--- src/rtl/rx_ctrl_pkg.sv ---
// Shared state encoding, opcode constants and length check for the rx_burst_control command decoder.
package rx_ctrl_pkg;

  typedef enum logic [3:0] {
    ST_IDLE     = 4'd0,
    ST_WADDR    = 4'd1,
    ST_WDATA    = 4'd2,
    ST_RADDR    = 4'd3,
    ST_OPA      = 4'd4,
    ST_OPB      = 4'd5,
    ST_FUN      = 4'd6,
    ST_BW_ADDR  = 4'd7,
    ST_BW_LEN   = 4'd8,
    ST_BW_DATA  = 4'd9,
    ST_BR_ADDR  = 4'd10,
    ST_BR_LEN   = 4'd11,
    ST_BR_ISSUE = 4'd12
  } state_e;

  localparam logic [7:0] OP_WR     = 8'hAA;
  localparam logic [7:0] OP_RD     = 8'hBB;
  localparam logic [7:0] OP_ALU_OP = 8'hCC;
  localparam logic [7:0] OP_ALU    = 8'hDD;
  localparam logic [7:0] OP_BWR    = 8'hEE;
  localparam logic [7:0] OP_BRD    = 8'hEF;

  // A burst of zero frames or longer than the configured limit is rejected.
  function automatic logic len_ok(input logic [7:0] len, input int max_burst);
    return (len != 8'd0) && (int'(len) <= max_burst);
  endfunction

endpackage

--- src/rtl/rx_ctrl_timer.sv ---
// Inter-frame timeout counter: counts enabled cycles, clears on clr or when disabled,
// and flags expiry on the TIMEOUT_CYC-th silent cycle.
module rx_ctrl_timer #(
  parameter int TIMEOUT_CYC = 4096
) (
  input  logic clk,
  input  logic rst_n,
  input  logic clr,
  input  logic en,
  output logic expire
);

  localparam int CNT_W = $clog2(TIMEOUT_CYC + 1);

  logic [CNT_W-1:0] cnt_q;
  logic [CNT_W-1:0] cnt_d;

  always_comb begin
    cnt_d = cnt_q;
    if (clr || !en) begin
      cnt_d = '0;
    end else if (cnt_q != CNT_W'(TIMEOUT_CYC - 1)) begin
      cnt_d = cnt_q + CNT_W'(1);
    end
  end

  always_ff @(posedge clk or negedge rst_n) begin
    if (!rst_n) begin
      cnt_q <= '0;
    end else begin
      cnt_q <= cnt_d;
    end
  end

  assign expire = en && !clr && (cnt_q == CNT_W'(TIMEOUT_CYC - 1));

endmodule

--- src/rtl/rx_burst_control.sv ---
// Command decoder from UART frames to register-file / ALU / clock-gate controls with burst access.
// Optional inter-frame timeout is enabled by defining RX_CTRL_TIMEOUT_EN.
module rx_burst_control
  import rx_ctrl_pkg::*;
#(
  parameter int WIDTH       = 8,
  parameter int DEPTH       = 16,
  parameter int MAX_BURST   = 8,
  parameter int OPA_ADDR    = 0,
  parameter int OPB_ADDR    = 1,
  parameter int TIMEOUT_CYC = 4096,
  localparam int ADDR_W     = $clog2(DEPTH)
) (
  input  logic              CLK,
  input  logic              Reset,
  input  logic [WIDTH-1:0]  Rx_P_Data,
  input  logic              RxValid,
  input  logic              Rd_Ready,
  output logic              ALU_EN,
  output logic [3:0]        ALU_FUN,
  output logic [ADDR_W-1:0] Reg_File_Adress,
  output logic              WrEN,
  output logic              RdEN,
  output logic [WIDTH-1:0]  WrData,
  output logic              CLK_GATE_EN,
  output logic              Busy,
  output logic              Cmd_Err
);

  if (WIDTH < 8 || MAX_BURST < 1 || MAX_BURST > 255 || TIMEOUT_CYC < 1) begin : g_param_chk
    $error("rx_burst_control: illegal parameter combination");
  end

  // Handshake: RxValid is a one-cycle strobe with no back-pressure; Rd_Ready is sampled
  // only while a burst read is issuing, and each cycle it is high yields one RdEN next cycle.

  state_e             state_q, state_d;
  logic [ADDR_W-1:0]  baddr_q, baddr_d;
  logic [7:0]         cnt_q, cnt_d;
  logic               alu_en_q, alu_en_d;
  logic [3:0]         alu_fun_q, alu_fun_d;
  logic [ADDR_W-1:0]  adr_q, adr_d;
  logic               wr_en_q, wr_en_d;
  logic               rd_en_q, rd_en_d;
  logic [WIDTH-1:0]   wr_data_q, wr_data_d;
  logic               gate_q, gate_d;
  logic               cmd_err_q, cmd_err_d;
  logic               tmr_expire;

  logic [ADDR_W-1:0]  frame_addr;
  logic [7:0]         frame_len;

  assign frame_addr = Rx_P_Data[ADDR_W-1:0];
  assign frame_len  = Rx_P_Data[7:0];

  function automatic logic [ADDR_W-1:0] next_addr(input logic [ADDR_W-1:0] a);
    if (a == ADDR_W'(DEPTH - 1)) begin
      return '0;
    end
    return a + ADDR_W'(1);
  endfunction

`ifdef RX_CTRL_TIMEOUT_EN
  logic tmr_en;

  // Burst-read issue is paced by Rd_Ready, not by incoming frames, so it never times out.
  assign tmr_en = (state_q != ST_IDLE) && (state_q != ST_BR_ISSUE);

  rx_ctrl_timer #(
    .TIMEOUT_CYC (TIMEOUT_CYC)
  ) u_timer (
    .clk    (CLK),
    .rst_n  (Reset),
    .clr    (RxValid),
    .en     (tmr_en),
    .expire (tmr_expire)
  );
`else
  assign tmr_expire = 1'b0;
`endif

  always_comb begin
    state_d   = state_q;
    baddr_d   = baddr_q;
    cnt_d     = cnt_q;
    alu_en_d  = 1'b0;
    alu_fun_d = alu_fun_q;
    adr_d     = adr_q;
    wr_en_d   = 1'b0;
    rd_en_d   = 1'b0;
    wr_data_d = wr_data_q;
    cmd_err_d = 1'b0;

    case (state_q)
      ST_IDLE: begin
        if (RxValid) begin
          if (Rx_P_Data == WIDTH'(OP_WR)) begin
            state_d = ST_WADDR;
          end else if (Rx_P_Data == WIDTH'(OP_RD)) begin
            state_d = ST_RADDR;
          end else if (Rx_P_Data == WIDTH'(OP_ALU_OP)) begin
            state_d = ST_OPA;
          end else if (Rx_P_Data == WIDTH'(OP_ALU)) begin
            state_d = ST_FUN;
          end else if (Rx_P_Data == WIDTH'(OP_BWR)) begin
            state_d = ST_BW_ADDR;
          end else if (Rx_P_Data == WIDTH'(OP_BRD)) begin
            state_d = ST_BR_ADDR;
          end else begin
            cmd_err_d = 1'b1;
          end
        end
      end
      ST_WADDR: begin
        if (RxValid) begin
          baddr_d = frame_addr;
          state_d = ST_WDATA;
        end
      end
      ST_WDATA: begin
        if (RxValid) begin
          wr_en_d   = 1'b1;
          adr_d     = baddr_q;
          wr_data_d = Rx_P_Data;
          state_d   = ST_IDLE;
        end
      end
      ST_RADDR: begin
        if (RxValid) begin
          rd_en_d = 1'b1;
          adr_d   = frame_addr;
          state_d = ST_IDLE;
        end
      end
      ST_OPA: begin
        if (RxValid) begin
          wr_en_d   = 1'b1;
          adr_d     = ADDR_W'(OPA_ADDR);
          wr_data_d = Rx_P_Data;
          state_d   = ST_OPB;
        end
      end
      ST_OPB: begin
        if (RxValid) begin
          wr_en_d   = 1'b1;
          adr_d     = ADDR_W'(OPB_ADDR);
          wr_data_d = Rx_P_Data;
          state_d   = ST_FUN;
        end
      end
      ST_FUN: begin
        if (RxValid) begin
          alu_en_d  = 1'b1;
          alu_fun_d = Rx_P_Data[3:0];
          state_d   = ST_IDLE;
        end
      end
      ST_BW_ADDR: begin
        if (RxValid) begin
          baddr_d = frame_addr;
          state_d = ST_BW_LEN;
        end
      end
      ST_BW_LEN: begin
        if (RxValid) begin
          if (len_ok(frame_len, MAX_BURST)) begin
            cnt_d   = frame_len;
            state_d = ST_BW_DATA;
          end else begin
            cmd_err_d = 1'b1;
            state_d   = ST_IDLE;
          end
        end
      end
      ST_BW_DATA: begin
        if (RxValid) begin
          wr_en_d   = 1'b1;
          adr_d     = baddr_q;
          wr_data_d = Rx_P_Data;
          baddr_d   = next_addr(baddr_q);
          cnt_d     = cnt_q - 8'd1;
          if (cnt_q == 8'd1) begin
            state_d = ST_IDLE;
          end
        end
      end
      ST_BR_ADDR: begin
        if (RxValid) begin
          baddr_d = frame_addr;
          state_d = ST_BR_LEN;
        end
      end
      ST_BR_LEN: begin
        if (RxValid) begin
          if (len_ok(frame_len, MAX_BURST)) begin
            cnt_d   = frame_len;
            state_d = ST_BR_ISSUE;
          end else begin
            cmd_err_d = 1'b1;
            state_d   = ST_IDLE;
          end
        end
      end
      ST_BR_ISSUE: begin
        // A stray frame wins over Rd_Ready so the error never coincides with a read.
        if (RxValid) begin
          cmd_err_d = 1'b1;
        end else if (Rd_Ready) begin
          rd_en_d = 1'b1;
          adr_d   = baddr_q;
          baddr_d = next_addr(baddr_q);
          cnt_d   = cnt_q - 8'd1;
          if (cnt_q == 8'd1) begin
            state_d = ST_IDLE;
          end
        end
      end
      default: begin
        state_d = ST_IDLE;
      end
    endcase

    if (tmr_expire) begin
      state_d   = ST_IDLE;
      cmd_err_d = 1'b1;
    end

    // Gated clock runs while the function frame is awaited and through the ALU_EN cycle.
    gate_d = (state_d == ST_FUN) || alu_en_d;
  end

  always_ff @(posedge CLK or negedge Reset) begin
    if (!Reset) begin
      state_q   <= ST_IDLE;
      baddr_q   <= '0;
      cnt_q     <= '0;
      alu_en_q  <= 1'b0;
      alu_fun_q <= '0;
      adr_q     <= '0;
      wr_en_q   <= 1'b0;
      rd_en_q   <= 1'b0;
      wr_data_q <= '0;
      gate_q    <= 1'b0;
      cmd_err_q <= 1'b0;
    end else begin
      state_q   <= state_d;
      baddr_q   <= baddr_d;
      cnt_q     <= cnt_d;
      alu_en_q  <= alu_en_d;
      alu_fun_q <= alu_fun_d;
      adr_q     <= adr_d;
      wr_en_q   <= wr_en_d;
      rd_en_q   <= rd_en_d;
      wr_data_q <= wr_data_d;
      gate_q    <= gate_d;
      cmd_err_q <= cmd_err_d;
    end
  end

  assign ALU_EN          = alu_en_q;
  assign ALU_FUN         = alu_fun_q;
  assign Reg_File_Adress = adr_q;
  assign WrEN            = wr_en_q;
  assign RdEN            = rd_en_q;
  assign WrData          = wr_data_q;
  assign CLK_GATE_EN     = gate_q;
  assign Busy            = (state_q != ST_IDLE);
  assign Cmd_Err         = cmd_err_q;

endmodule

--- config.mk ---
export PLATFORM = asap7
export DESIGN_NAME = rx_burst_control
export DESIGN_NICKNAME = d
export VERILOG_FILES = /design/src/rtl/rx_ctrl_pkg.sv /design/src/rtl/rx_ctrl_timer.sv /design/src/rtl/rx_burst_control.sv
export SDC_FILE = /design/constraint.sdc
export NUM_CORES = 1
export LEC_CHECK = 0
export BUFFER_PORTS_ARGS = -buffer_cell BUFx4_ASAP7_75t_R
export CELL_PAD_IN_SITES_DETAIL_PLACEMENT = 0
export CELL_PAD_IN_SITES_GLOBAL_PLACEMENT = 1
export CORE_MARGIN = 2.5
export CORE_UTILIZATION = 48
export CORNER = BC
export CTS_BUF_LIST = BUFx2_ASAP7_75t_R
export CTS_CLUSTER_SIZE = 25
export DETAILED_ROUTE_END_ITERATION = 10
export PLACE_DENSITY = 0.84
export SETUP_SLACK_MARGIN = 5.0
export SLEW_MARGIN = 5
export SYNTH_ARGS = -nofsm -noshare
export SYNTH_HDL_FRONTEND = slang
export SYNTH_SLANG_ARGS = --single-unit
--- constraint.sdc ---
# times in ps, capacitances in fF
create_clock -name CLK -period 249 [get_ports CLK]
set_input_delay 12.45 -clock CLK [delete_from_list [all_inputs] [get_ports CLK]]
set_output_delay 12.45 -clock CLK [all_outputs]
set_load 2 [all_outputs]
* Word-level counts from Yosys, hierarchy flattened
Index checks and enable logic that the tools add are counted.
Word-level totals: register bits 37, bits of input ports 12, output and inout port bits 22, logic and storage cells 127
Operators by class: add/sub/neg operators 2, $lt $le $gt $ge 1, eq/ne operators 31, muxes and demuxes 64, reductions and logical operators 18
Operators with widths (count):
- 4-bit 2-to-1 mux | 33
- 8-bit == test, second input constant | 6
- 4-bit one-hot mux with 11 select lines | 1
- 8-bit 2-to-1 mux | 5
- 4-bit == test, second input constant | 6
- 8-bit one-hot mux with 3 select lines | 1
- 4-bit by 3-bit == test with 1-bit output, second input constant | 5
- 1-bit 2-to-1 mux | 20
- 4-bit one-hot mux with 5 select lines | 1
- 2-bit inequality test, second input constant | 6
- 4-bit one-hot mux with 3 select lines | 1
- 4-bit by 2-bit == test with 1-bit output, second input constant | 2
- 8-bit by 1-bit == test with 1-bit output, second input constant | 1
- 8-bit by 4-bit less-or-equal comparator with 1-bit output, second input constant | 1
- 2-bit by 1-bit inequality test with 1-bit output, second input constant | 4
- 8-bit nonzero test | 1
- 8-bit by 1-bit subtractor with 8-bit output, second input constant | 1
- 7-bit AND reduction | 1
- 6-bit AND reduction | 1
- 3-bit nonzero test | 2
- 3-bit OR reduction | 2
- 5-bit AND reduction | 1
- 5-bit nonzero test | 1
- 4-bit by 1-bit adder with 4-bit output, second input constant | 1
- other kinds (10) | 12

* Logic depth before layout (Yosys ltp)
Gate-level depths: netlist of the first run.
word-level depth 11, depth in mapped cells 9

* Worst setup path after synthesis of the first run
Ideal clock, no wire load.
kind reg-to-reg, start register state_q[1], end register baddr_q[0], setup time 15.1 ps, data arrival time 189.0 ps, data required time 233.9 ps, slack 44.9 ps, cell stages (with the launch flop) 8, path buffers 1, clock period less this slack 204.1 ps, cells stage by stage DFFASRHQNx1 > BUFx3 > INVx3 > AND4x1 > OR3x1 > AO21x1 > OA211x2 > AOI21x1
Between the ends: cells in the longest elaborated chain, start to end 4
RTL lines:
- start: declaration | line rx_burst_control.sv:37 | state_e state_q, state_d;
- start signal: assignment | line rx_burst_control.sv:246 | state_q <= state_d;
- 4-bit == test (tied with other cells) | line rx_burst_control.sv:94 | case (state_q)
- 3-bit OR reduction (no source line)
- 2-bit by 1-bit inequality test with 1-bit output (no source line) / 3-bit nonzero test (equally long branches)
- 5-bit AND reduction (no source line)
- end signal: assignment | line rx_burst_control.sv:247 | baddr_q <= baddr_d;
- end: declaration | line rx_burst_control.sv:38 | logic [ADDR_W-1:0] baddr_q, baddr_d;
Parallel ways exist; a longest one is shown, timed or not. A chain may end at the register's enable or synchronous reset.

* Worst setup path in the final report of the first run
start register state_q[1], end register gate_q (netlist: CLK_GATE_EN)
Between the ends: cells in the longest elaborated chain, start to end 10
RTL lines:
- 4-bit 2-to-1 mux | line rx_burst_control.sv:107 | end else if (Rx_P_Data == WIDTH'(OP_BRD)) begin
- 4-bit 2-to-1 mux | line rx_burst_control.sv:105 | end else if (Rx_P_Data == WIDTH'(OP_BWR)) begin
- 4-bit 2-to-1 mux | line rx_burst_control.sv:103 | end else if (Rx_P_Data == WIDTH'(OP_ALU)) begin
- 4-bit 2-to-1 mux | line rx_burst_control.sv:101 | end else if (Rx_P_Data == WIDTH'(OP_ALU_OP)) begin
- 4-bit 2-to-1 mux | line rx_burst_control.sv:99 | end else if (Rx_P_Data == WIDTH'(OP_RD)) begin
- 4-bit 2-to-1 mux | line rx_burst_control.sv:97 | if (Rx_P_Data == WIDTH'(OP_WR)) begin
- 4-bit 2-to-1 mux | line rx_burst_control.sv:96 | if (RxValid) begin
- 4-bit one-hot mux with 11 select lines | line rx_burst_control.sv:94
- 4-bit by 3-bit == test with 1-bit output | line rx_burst_control.sv:229 | gate_d = (state_d == ST_FUN) || alu_en_d;
- 1-bit logical OR * | line rx_burst_control.sv:229
- net gate_d | line rx_burst_control.sv:46 | logic gate_q, gate_d;
- end signal: assignment | line rx_burst_control.sv:255 | gate_q <= gate_d;
- end: declaration | line rx_burst_control.sv:46
The timed path passes the listed nets; every way through them passes the cells marked *.

==> flow_metrics.env, run 1 <==
export IMPL_avgSynthCellArea_um2=0.131
export IMPL_path_cells="BUFx3 -> AND4x1 -> OA211x2 -> AOI22x1 -> AND4x1 -> OA21x2 -> AO31x2"
export IMPL_clk_latency_ps=40
export IMPL_hpwl_um=622
export IMPL_fill_cells=428
export IMPL_hold_ws_ps=0.398
export IMPL_wl_um=826
export IMPL_start_util_pct=49.7
export IMPL_grt_pass1_vias=2578
export IMPL_netlist_area_leader_share_pct=37.1
export IMPL_run_status="finished, final reports clean"
export IMPL_p_leak_nw=24.3
export IMPL_routed_via_count=2889
export IMPL_remaining_drc_errors=0
export IMPL_required_ps=276
export IMPL_ant_nets=0
export IMPL_yosysTopAreaCell="DFFASRHQNx1"
export IMPL_hold_class="input pin to flop"
export IMPL_total_power_mw=1.29
export IMPL_crit_fanout=8
export IMPL_startpoint="state_q[1]$_DFF_PN0_"
export IMPL_rsz0062_at_grt="no"
export IMPL_slowest_delay_ps=65
export IMPL_irDropWorstVdd_uv=5070
export IMPL_cts_resized=0
export IMPL_grt_pass1_wl_um=1330
export IMPL_r2r_start="state_q[1]$_DFF_PN0_"
export IMPL_fin_skew_ps=3.62
export IMPL_crit_top_cell="AND4x1"
export IMPL_fp_row_count=32
export IMPL_fin_util_pct=58.4
export IMPL_drt_first_iter_violations=99
export IMPL_via_per_inst=6.77
export IMPL_tightest_slew_ps=120
export IMPL_drt_pass1_iter_count=4
export IMPL_num_io_pins=34
export IMPL_wl_per_cell_um=1.93
export IMPL_wl_m4_um=84
export IMPL_m3RoutedLength_um=366
export IMPL_period_share_pct=93.3
export IMPL_fin_crit_ps=232
export IMPL_n_antenna_cell=0
export IMPL_cts_tree="built"
export IMPL_min_delay_start="Rx_P_Data[0]"
export IMPL_dieArea_um2=192
export IMPL_h_tree_depth=2
export IMPL_die_h_um=13.9
export IMPL_gr_usage_all_layers_pct=5.15
export IMPL_nets=374
export IMPL_setup_violations=0
export IMPL_grt_overflow=0
export IMPL_hold_viol=0
export IMPL_area_delta_synth_final_pct=17.6
export IMPL_fmaxAchievable_mhz=4310
export IMPL_worstSetupPathType="flop to flop"
export IMPL_top_layer="M5"
export IMPL_syn_inst=289
export IMPL_maxCapViolations=0
export IMPL_coreArea_um2=76.0
export IMPL_slew_limit_headroom_pct=62.5
export IMPL_clk_pin_slew_ps=28
export IMPL_power_density_nw_per_um2=28900
export IMPL_clk_path_buf_depth=2
export IMPL_arrival_ps=259
export IMPL_wl_m2_um=345
export IMPL_fp_dieW_um=13.9
export IMPL_synthesis_area_um2=37.8
export IMPL_maxSlewViolCount=0
export IMPL_numCtsBuffers=5
export IMPL_synth_seq_area_share_pct=37.1
export IMPL_synthTopCellsByArea="DFFASRHQNx1 (37%), AO21x1 (8.6%), AND2x2 (4.9%), AND3x1 (4.6%), OA21x2 (4.3%)"
export IMPL_cpMaxStageDelayCell="DFFASRHQNx1"
export IMPL_io_buffers=33
export IMPL_fin_tns_setup_ps=0
export IMPL_clkSinkCount=37
export IMPL_drive_above_1_share_pct=31.1
export IMPL_cp_end_kind="flop"
export IMPL_ys_ff_latch=37
export IMPL_clockRootBuffer="BUFx2"
export IMPL_place_congestion=0.566
export IMPL_yosys_warnings=1
export IMPL_cp_start_kind="flop"
export IMPL_synth_distinct_cells=41
export IMPL_grt_max_degree=38
==> power breakdown <==
group	internal [mW]	total [mW]	switching, mW
Sequential	0.334	0.402	0.0681
Combinational	0.402	0.769	0.368
Clock	0.0336	0.115	0.0817
==> flip-flops by register name (all words and copies together) (netlist names) <==
name             flops
RdEN                 1
state_q              4
Cmd_Err              1
baddr_q              4
ALU_FUN              4
WrData               8
WrEN                 1
ALU_EN               1
cnt_q                8
Reg_File_Adress      4
CLK_GATE_EN          1
==> logic make-up (layout without fill, tap and decap cells) <==
logic type / Yosys count / in the layout / synth area share [%]
other: 1 / 37 / 0.116
XOR/XNOR: 3 / 3 / 1.27
AO/OA/AOI/OAI: 95 / 95 / 28.1
flip-flops: 37 / 37 / 37.1
adder cells (fa/ha/maj): 1 / 1 / 0.347
buffers and inverters: 57 / 95 / 9.73
AND/OR/NAND/NOR: 95 / 95 / 23.3
==> synthesized netlist by cell type (all sizes together) <==
master,n
MAJ,1
AOI22,5
AOI21,8
BUF,18
AO21,40
DFFASRHQN,37
TIEHI,1
XNOR2,2
AND3,20
OAI22,4
OAI21,4
AND4,12
OR3,9
AND2,21
OA211,3
NOR2,15
AO32,3
NAND2,10
AND5,1
INV,39
AOI221,2
OR4,2
OA21,16
AOI211,2
AO221,2
OR5,1
XOR2,1
NOR3,1
AO31,1
AO22,4
OR2,2
OA31,1
NAND3,1
==> worst paths after layout <==
check / end / slack (ps) / depth (start not counted)
max in group asynchronous: state_q[0]$_DFF_PN0_ / 204 / 3
min in group asynchronous: ALU_FUN[2]$_DFFE_PN0P_ / 17 / 3
setup / recovery: CLK_GATE_EN$_DFF_PN0_ / 17 / 7
setup reg to reg: CLK_GATE_EN$_DFF_PN0_ / 17 / 7
hold reg to reg: cnt_q[7]$_DFFE_PN0P_ / 44 / 1
hold / removal: WrData[0]$_DFFE_PN0P_ / 0.4 / 2
==> through the flow <==
| step | cell area [um2] | std cells | worst slack [ps] |
|---|---|---|---|
| detailed placement | 43.2 | 410 | 25.8 |
| finish | 44.4 | 427 | 16.8 |
| floorplan | 39.4 | 325 | 44.9 |
| CTS | 44.4 | 427 | 20.4 |
| global route | 44.4 | 427 | 13.8 |
| global placement | 43.2 | 410 | 23.4 |
==> cell usage in the layout (no fill, tap or decap), drive strengths merged, types with 12 or more instances in the layout <==
cell type	instances
DFFASRHQN	37
AND2	21
TIEHI	37
OA21	16
AO21	40
INV	42
NOR2	15
BUF	53
AND4	12
AND3	20
==> what timing repair did <==
action	CTS	global route
setup buffers	0	0
hold buffers	9	0
hold endpoints to repair	51	0
setup endpoints to repair	0	0
==> critical path: cells and delay by family, from the launching register on <==
kind,cells,cell delay (ps)
AO/OA/AOI/OAI,4,75
flip-flops,1,65
AND/OR/NAND/NOR,2,48
buffers and inverters,1,28
==> routing by layer <==
layer	up-vias	track usage, %
M1	1112	-
M2	1568	13.0
M3	186	8.96
M4	23	1.65
M5	0	1.57
M6	0	0
M7	-	0
==> cell type report <==
class                      instances  area (um2)  area share (%)
tie                               37        1.62            3.64
clock buffer                       5       0.365           0.820
sequential                        37        14.0            31.6
clock inverter                     3       0.219           0.492
inverter                          39        1.76            3.97
tap                               64        1.87            4.20
multi-input combinational        194        20.0            45.1
timing repair buffer              48        4.55            10.2
No activity file was read; power rests on OpenSTA's default activity.
==> run 2, diff against run 1 <==
--- a/config.mk
+++ b/config.mk
@@ -12,9 +12,9 @@
 export CORE_UTILIZATION = 48
 export CORNER = BC
 export CTS_BUF_LIST = BUFx2_ASAP7_75t_R
-export CTS_CLUSTER_SIZE = 25
+export CTS_CLUSTER_SIZE = 28
 export DETAILED_ROUTE_END_ITERATION = 10
-export PLACE_DENSITY = 0.84
+export PLACE_DENSITY = 0.8
 export SETUP_SLACK_MARGIN = 5.0
 export SLEW_MARGIN = 5
 export SYNTH_ARGS = -nofsm -noshare
==> flow_metrics.env, run 2 (synthesis results as in run 1) <==
export IMPL_run_status="finished, final reports clean"
export IMPL_gr_usage_all_layers_pct=5.16
export IMPL_nets=377
export IMPL_dieArea_um2=192
export IMPL_top_usage_layer="M2"
export IMPL_fin_crit_ps=229
export IMPL_clkSinkCount=37
export IMPL_r2r_cells=6
export IMPL_grt_use_m3_pct=9.85
export IMPL_grt_max_degree=38
export IMPL_grt_pass1_wl_um=1320
export IMPL_cp_start_kind="flop"
export IMPL_use_m4_pct=1.42
export IMPL_tightest_slew_ps=124
export IMPL_power_density_nw_per_um2=28800
export IMPL_place_congestion=0.569
export IMPL_period_share_pct=91.9
export IMPL_design_area_um2=44.7
export IMPL_r2r_start="state_q[2]$_DFF_PN0_"
export IMPL_cts_resized=0
export IMPL_die_h_um=13.9
export IMPL_arrival_ps=256
export IMPL_power_switching_mw=0.514
export IMPL_cts_setup_buffers=0
export IMPL_crit_fanout=13
export IMPL_pre_cts_slack_ps=28.9
export IMPL_hold_viol=0
export IMPL_hold_ws_ps=2.99
export IMPL_drive_above_1_share_pct=31.7
export IMPL_maxCapViolations=0
export IMPL_setup_ws_ps=20.1
export IMPL_irDropWorstVdd_uv=5030
export IMPL_fp_row_count=32
export IMPL_fmaxAchievable_mhz=4370
export IMPL_final_cell_mix="DFFASRHQNx1 (37), TIEHIx1 (37), AO21x1 (37)"
export IMPL_hold_class="input pin to flop"
export IMPL_io_buffers=33
export IMPL_routed_via_count=2861
export IMPL_worstSetupPathType="flop to flop"
export IMPL_cpMaxStageDelayCell="DFFASRHQNx1"
export IMPL_start_util_pct=49.7
export IMPL_cts_tree="built"
export IMPL_clk_latency_ps=40
export IMPL_ant_nets=0
export IMPL_clk_pin_slew_ps=29
export IMPL_h_tree_depth=2
export IMPL_internal_power_mw=0.770
export IMPL_num_io_pins=34
export IMPL_reg2reg_slack_ps=20
export IMPL_power_frac_seq_pct=30.4
export IMPL_slew_limit_headroom_pct=61.4
export IMPL_numCtsBuffers=5
export IMPL_area_delta_synth_final_pct=18.2
export IMPL_min_to="cnt_q[7]$_DFFE_PN0P_"
export IMPL_path_cells="NOR2x1 -> NAND2x1 -> AND3x1 -> OR3x2 -> AND3x1 -> OR3x1"
export IMPL_wl_um=831
export IMPL_coreArea_um2=76.0
export IMPL_maxSlewViolCount=0
export IMPL_remaining_drc_errors=0
export IMPL_clockRootBuffer="BUFx2"
export IMPL_fin_util_pct=58.7
export IMPL_comb_power_share_pct=60.5
export IMPL_grt_pass1_vias=2487
export IMPL_crit_top_cell="AND3x1"
export IMPL_fp_dieW_um=13.9
export IMPL_clock_power_share_pct=9.1
export IMPL_min_delay_start="Rx_P_Data[7]"
export IMPL_drt_pass1_iter_count=2
export IMPL_n_antenna_cell=0
export IMPL_rr_endpoint="cnt_q[0]$_DFFE_PN0P_"
export IMPL_slowest_delay_ps=73
export IMPL_cp_end_kind="flop"
export IMPL_grt_overflow=0
export IMPL_hpwl_um=624
export IMPL_fin_skew_ps=3.94
export IMPL_wl_per_cell_um=1.93
export IMPL_clk_path_buf_depth=2
export IMPL_required_ps=276
export IMPL_grt_use_m2_pct=12.5
export IMPL_swShare_pct=40.0
export IMPL_via_per_inst=6.65
export IMPL_setup_violations=0
export IMPL_drt_first_iter_violations=58
export IMPL_worstHoldPathCells=4
export IMPL_fin_tns_setup_ps=0
export IMPL_holdBufCountCts=11
export IMPL_placed_cell_area_um2=43.2
export IMPL_p_leak_nw=24.4
export IMPL_rsz0062_at_grt="no"
[run 2: worst max-delay path by stage]
stage,start,endpoint,slack (ps),cells after the start
global route,state_q[2]$_DFF_PN0_,cnt_q[0]$_DFFE_PN0P_,13,6
global placement,state_q[2]$_DFF_PN0_,baddr_q[0]$_DFFE_PN0P_,32,6
floorplan,state_q[1]$_DFF_PN0_,baddr_q[0]$_DFFE_PN0P_,45,7
CTS,state_q[2]$_DFF_PN0_,cnt_q[0]$_DFFE_PN0P_,22,6
finish,state_q[2]$_DFF_PN0_,cnt_q[0]$_DFFE_PN0P_,20,6
detailed placement,state_q[2]$_DFF_PN0_,cnt_q[0]$_DFFE_PN0P_,29,6
[run 2: critical path: cells and delay by family, from the launching register on]
family,cells,cell delay (ps)
flops,1,73
simple gates,6,140
[run 2: metrics by stage]
stage	power, mW	cells
finish	1.28	430
global placement	1.17	410
global route	1.34	430
CTS	1.29	429
floorplan	1.00	325
detailed placement	1.17	410
[run 2: routing by layer]
| layer | routed length [um] | part of all wire, % |
|---|---|---|
| M2 | 349 | 42 |
| M3 | 398 | 48 |
| M4 | 62 | 7.5 |
| M5 | 21 | 2.5 |
| M6 | 0 | 0 |
| M7 | 0 | 0 |
[run 2: power by group through the flow]
stage / clock network [mW] / logic (mW) / registers (mW)
after floorplan: 0 / 0.616 / 0.384
after global placement: 0 / 0.774 / 0.396
after detailed placement: 0 / 0.776 / 0.398
after CTS: 0.121 / 0.782 / 0.391
after global routing: 0.127 / 0.817 / 0.396
final: 0.117 / 0.777 / 0.391
[run 2: final cells by class]
class                           count  area (um2)
Fill cell                         423        31.4
Multi-Input combinational cell    194        20.0
Sequential cell                    37        14.0
Timing Repair Buffer               51        4.77
Tap cell                           64        1.87
Inverter                           39        1.76
Tie cell                           37        1.62
Clock buffer                        5       0.365
Clock inverter                      3       0.219
==> run 3, diff against run 2 <==
--- a/config.mk
+++ b/config.mk
@@ -8,7 +8,7 @@
 export BUFFER_PORTS_ARGS = -buffer_cell BUFx4_ASAP7_75t_R
 export CELL_PAD_IN_SITES_DETAIL_PLACEMENT = 0
 export CELL_PAD_IN_SITES_GLOBAL_PLACEMENT = 1
-export CORE_MARGIN = 2.5
+export CORE_MARGIN = 1
 export CORE_UTILIZATION = 48
 export CORNER = BC
 export CTS_BUF_LIST = BUFx2_ASAP7_75t_R
==> flow_metrics.env, run 3 (synthesis results as in run 1) <==
export IMPL_clockRootBuffer="BUFx2"
export IMPL_dp_cells=411
export IMPL_gr_usage_all_layers_pct=7.92
export IMPL_die_h_um=10.9
export IMPL_setup_ws_ps=17.5
export IMPL_grt_max_degree=38
export IMPL_fill_cells=445
export IMPL_cts_setup_buffers=0
export IMPL_slowest_delay_ps=76
export IMPL_clk_path_buf_depth=2
export IMPL_drive_above_1_share_pct=31.7
export IMPL_power_density_nw_per_um2=28800
export IMPL_hpwl_um=572
export IMPL_num_io_pins=34
export IMPL_h_tree_depth=2
export IMPL_fp_dieW_um=10.9
export IMPL_setup_violations=0
export IMPL_period_share_pct=93.0
export IMPL_grt_pass1_vias=2586
export IMPL_ant_nets=0
export IMPL_drt_first_iter_violations=120
export IMPL_fin_cells=430
export IMPL_drt_pass1_iter_count=4
export IMPL_hold_ws_ps=2.89
export IMPL_grt_overflow=0
export IMPL_comb_power_share_pct=59.5
export IMPL_fin_crit_ps=231
export IMPL_placed_cell_area_um2=43.3
export IMPL_nets=377
export IMPL_wl_um=774
export IMPL_routed_via_count=2927
export IMPL_maxSlewViolCount=0
export IMPL_irDropWorstVdd_uv=5080
export IMPL_slew_limit_headroom_pct=61.4
export IMPL_fin_tns_setup_ps=0
export IMPL_design_area_um2=44.7
export IMPL_swShare_pct=39.9
export IMPL_pre_cts_slack_ps=24.3
export IMPL_rsz0062_at_grt="no"
export IMPL_grt_pass1_wl_um=1240
export IMPL_internal_power_mw=0.772
export IMPL_cp_start_kind="flop"
export IMPL_clk_latency_ps=40
export IMPL_via_per_inst=6.81
export IMPL_clk_pin_slew_ps=28
export IMPL_arrival_ps=258
export IMPL_p_leak_nw=24.5
export IMPL_coreArea_um2=76.0
export IMPL_final_cell_mix="DFFASRHQNx1 (37), TIEHIx1 (37), AO21x1 (37)"
export IMPL_area_delta_synth_final_pct=18.3
export IMPL_fin_skew_ps=4.31
export IMPL_power_frac_seq_pct=31.4
export IMPL_clock_power_share_pct=9.1
export IMPL_tightest_slew_ps=123
export IMPL_wl_per_cell_um=1.80
export IMPL_path_cells="XNOR2x2 -> AND3x1 -> OR3x1 -> AO21x1 -> OA211x2 -> AOI21x1"
export IMPL_worstSetupPathType="flop to flop"
export IMPL_crit_family="flip-flops"
export IMPL_numCtsBuffers=5
export IMPL_dieArea_um2=118
export IMPL_cts_tree="built"
export IMPL_n_antenna_cell=0
export IMPL_fmaxAchievable_mhz=4320
export IMPL_run_status="finished, final reports clean"
export IMPL_cp_end_kind="flop"
export IMPL_crit_fanout=13
export IMPL_hold_viol=0
export IMPL_clkSinkCount=37
export IMPL_place_congestion=0.559
export IMPL_required_ps=275
export IMPL_worstPathBufferInverterCount=0
export IMPL_hold_class="input pin to flop"
export IMPL_power_switching_mw=0.513
export IMPL_remaining_drc_errors=0
export IMPL_fp_row_count=32
export IMPL_io_buffers=33
export IMPL_cpMaxStageDelayCell="DFFASRHQNx1"
export IMPL_cts_resized=0
export IMPL_start_util_pct=49.7
export IMPL_maxCapViolations=0
[run 3: cell count changes in the layout (fill, tap and decap cells not counted)]
cell,before,now
BUFx3,6,7
BUFx2,17,16
[run 3: metal layers]
metal | track usage (%) | routed length [um] | vias up
M3 | 15.0 | 367 | 170
M2 | 19.9 | 322 | 1618
M6 | 0 | 0 | 0
M1 | - | - | 1118
M5 | 1.91 | 18 | 0
M4 | 1.91 | 65 | 21
M7 | 0 | 0 | -
[run 3: final timing paths]
| check | startpoint | to | slack, ps | cells after the start |
|---|---|---|---|---|
| max in group asynchronous | Reset | baddr_q[2]$_DFFE_PN0P_ | 202 | 3 |
| min in group asynchronous | Reset | cnt_q[4]$_DFFE_PN0P_ | 18 | 3 |
| setup reg to reg | state_q[2]$_DFF_PN0_ | baddr_q[0]$_DFFE_PN0P_ | 18 | 6 |
| setup / recovery | state_q[2]$_DFF_PN0_ | baddr_q[0]$_DFFE_PN0P_ | 18 | 6 |
| hold reg to reg | cnt_q[7]$_DFFE_PN0P_ | cnt_q[7]$_DFFE_PN0P_ | 45 | 1 |
| hold / removal | Rx_P_Data[7] | cnt_q[7]$_DFFE_PN0P_ | 3 | 4 |
[run 3: power groups by stage]
stage	clock network [mW]	logic, mW	registers, mW
2_1_floorplan	0	0.616	0.384
3_3_place_gp	0	0.757	0.409
3_5_place_dp	0	0.760	0.410
4_1_cts	0.119	0.765	0.403
5_1_grt	0.125	0.796	0.408
6_report	0.117	0.765	0.404
[run 3: worst min-delay path: stages]
cell and delay [ps]:
BUFx2 10, BUFx4 19, AOI22x1 8, OAI22x1 6
[run 3: per-stage QoR]
stage	total power [mW]	utilization (%)
6_report	1.29	58.7
3_3_place_gp	1.17	56.9
2_1_floorplan	1.00	-
5_1_grt	1.33	58.7
3_5_place_dp	1.17	56.9
4_1_cts	1.29	58.6
[run 3: cell type report]
class,count,area (um2),area share (%)
Clock inverter,3,0.219,0.490
Timing Repair Buffer,51,4.78,10.7
Tap cell,64,1.87,4.18
Sequential cell,37,14.0,31.4
Tie cell,37,1.62,3.62
Inverter,39,1.76,3.95
Clock buffer,5,0.365,0.816
Multi-Input combinational cell,194,20.0,44.8
[run 3: timing repair]
action                                  4_1_cts  5_1_grt
endpoints found under the setup margin        0        0
endpoints found under the hold margin        52        1
hold buffers                                 10        1
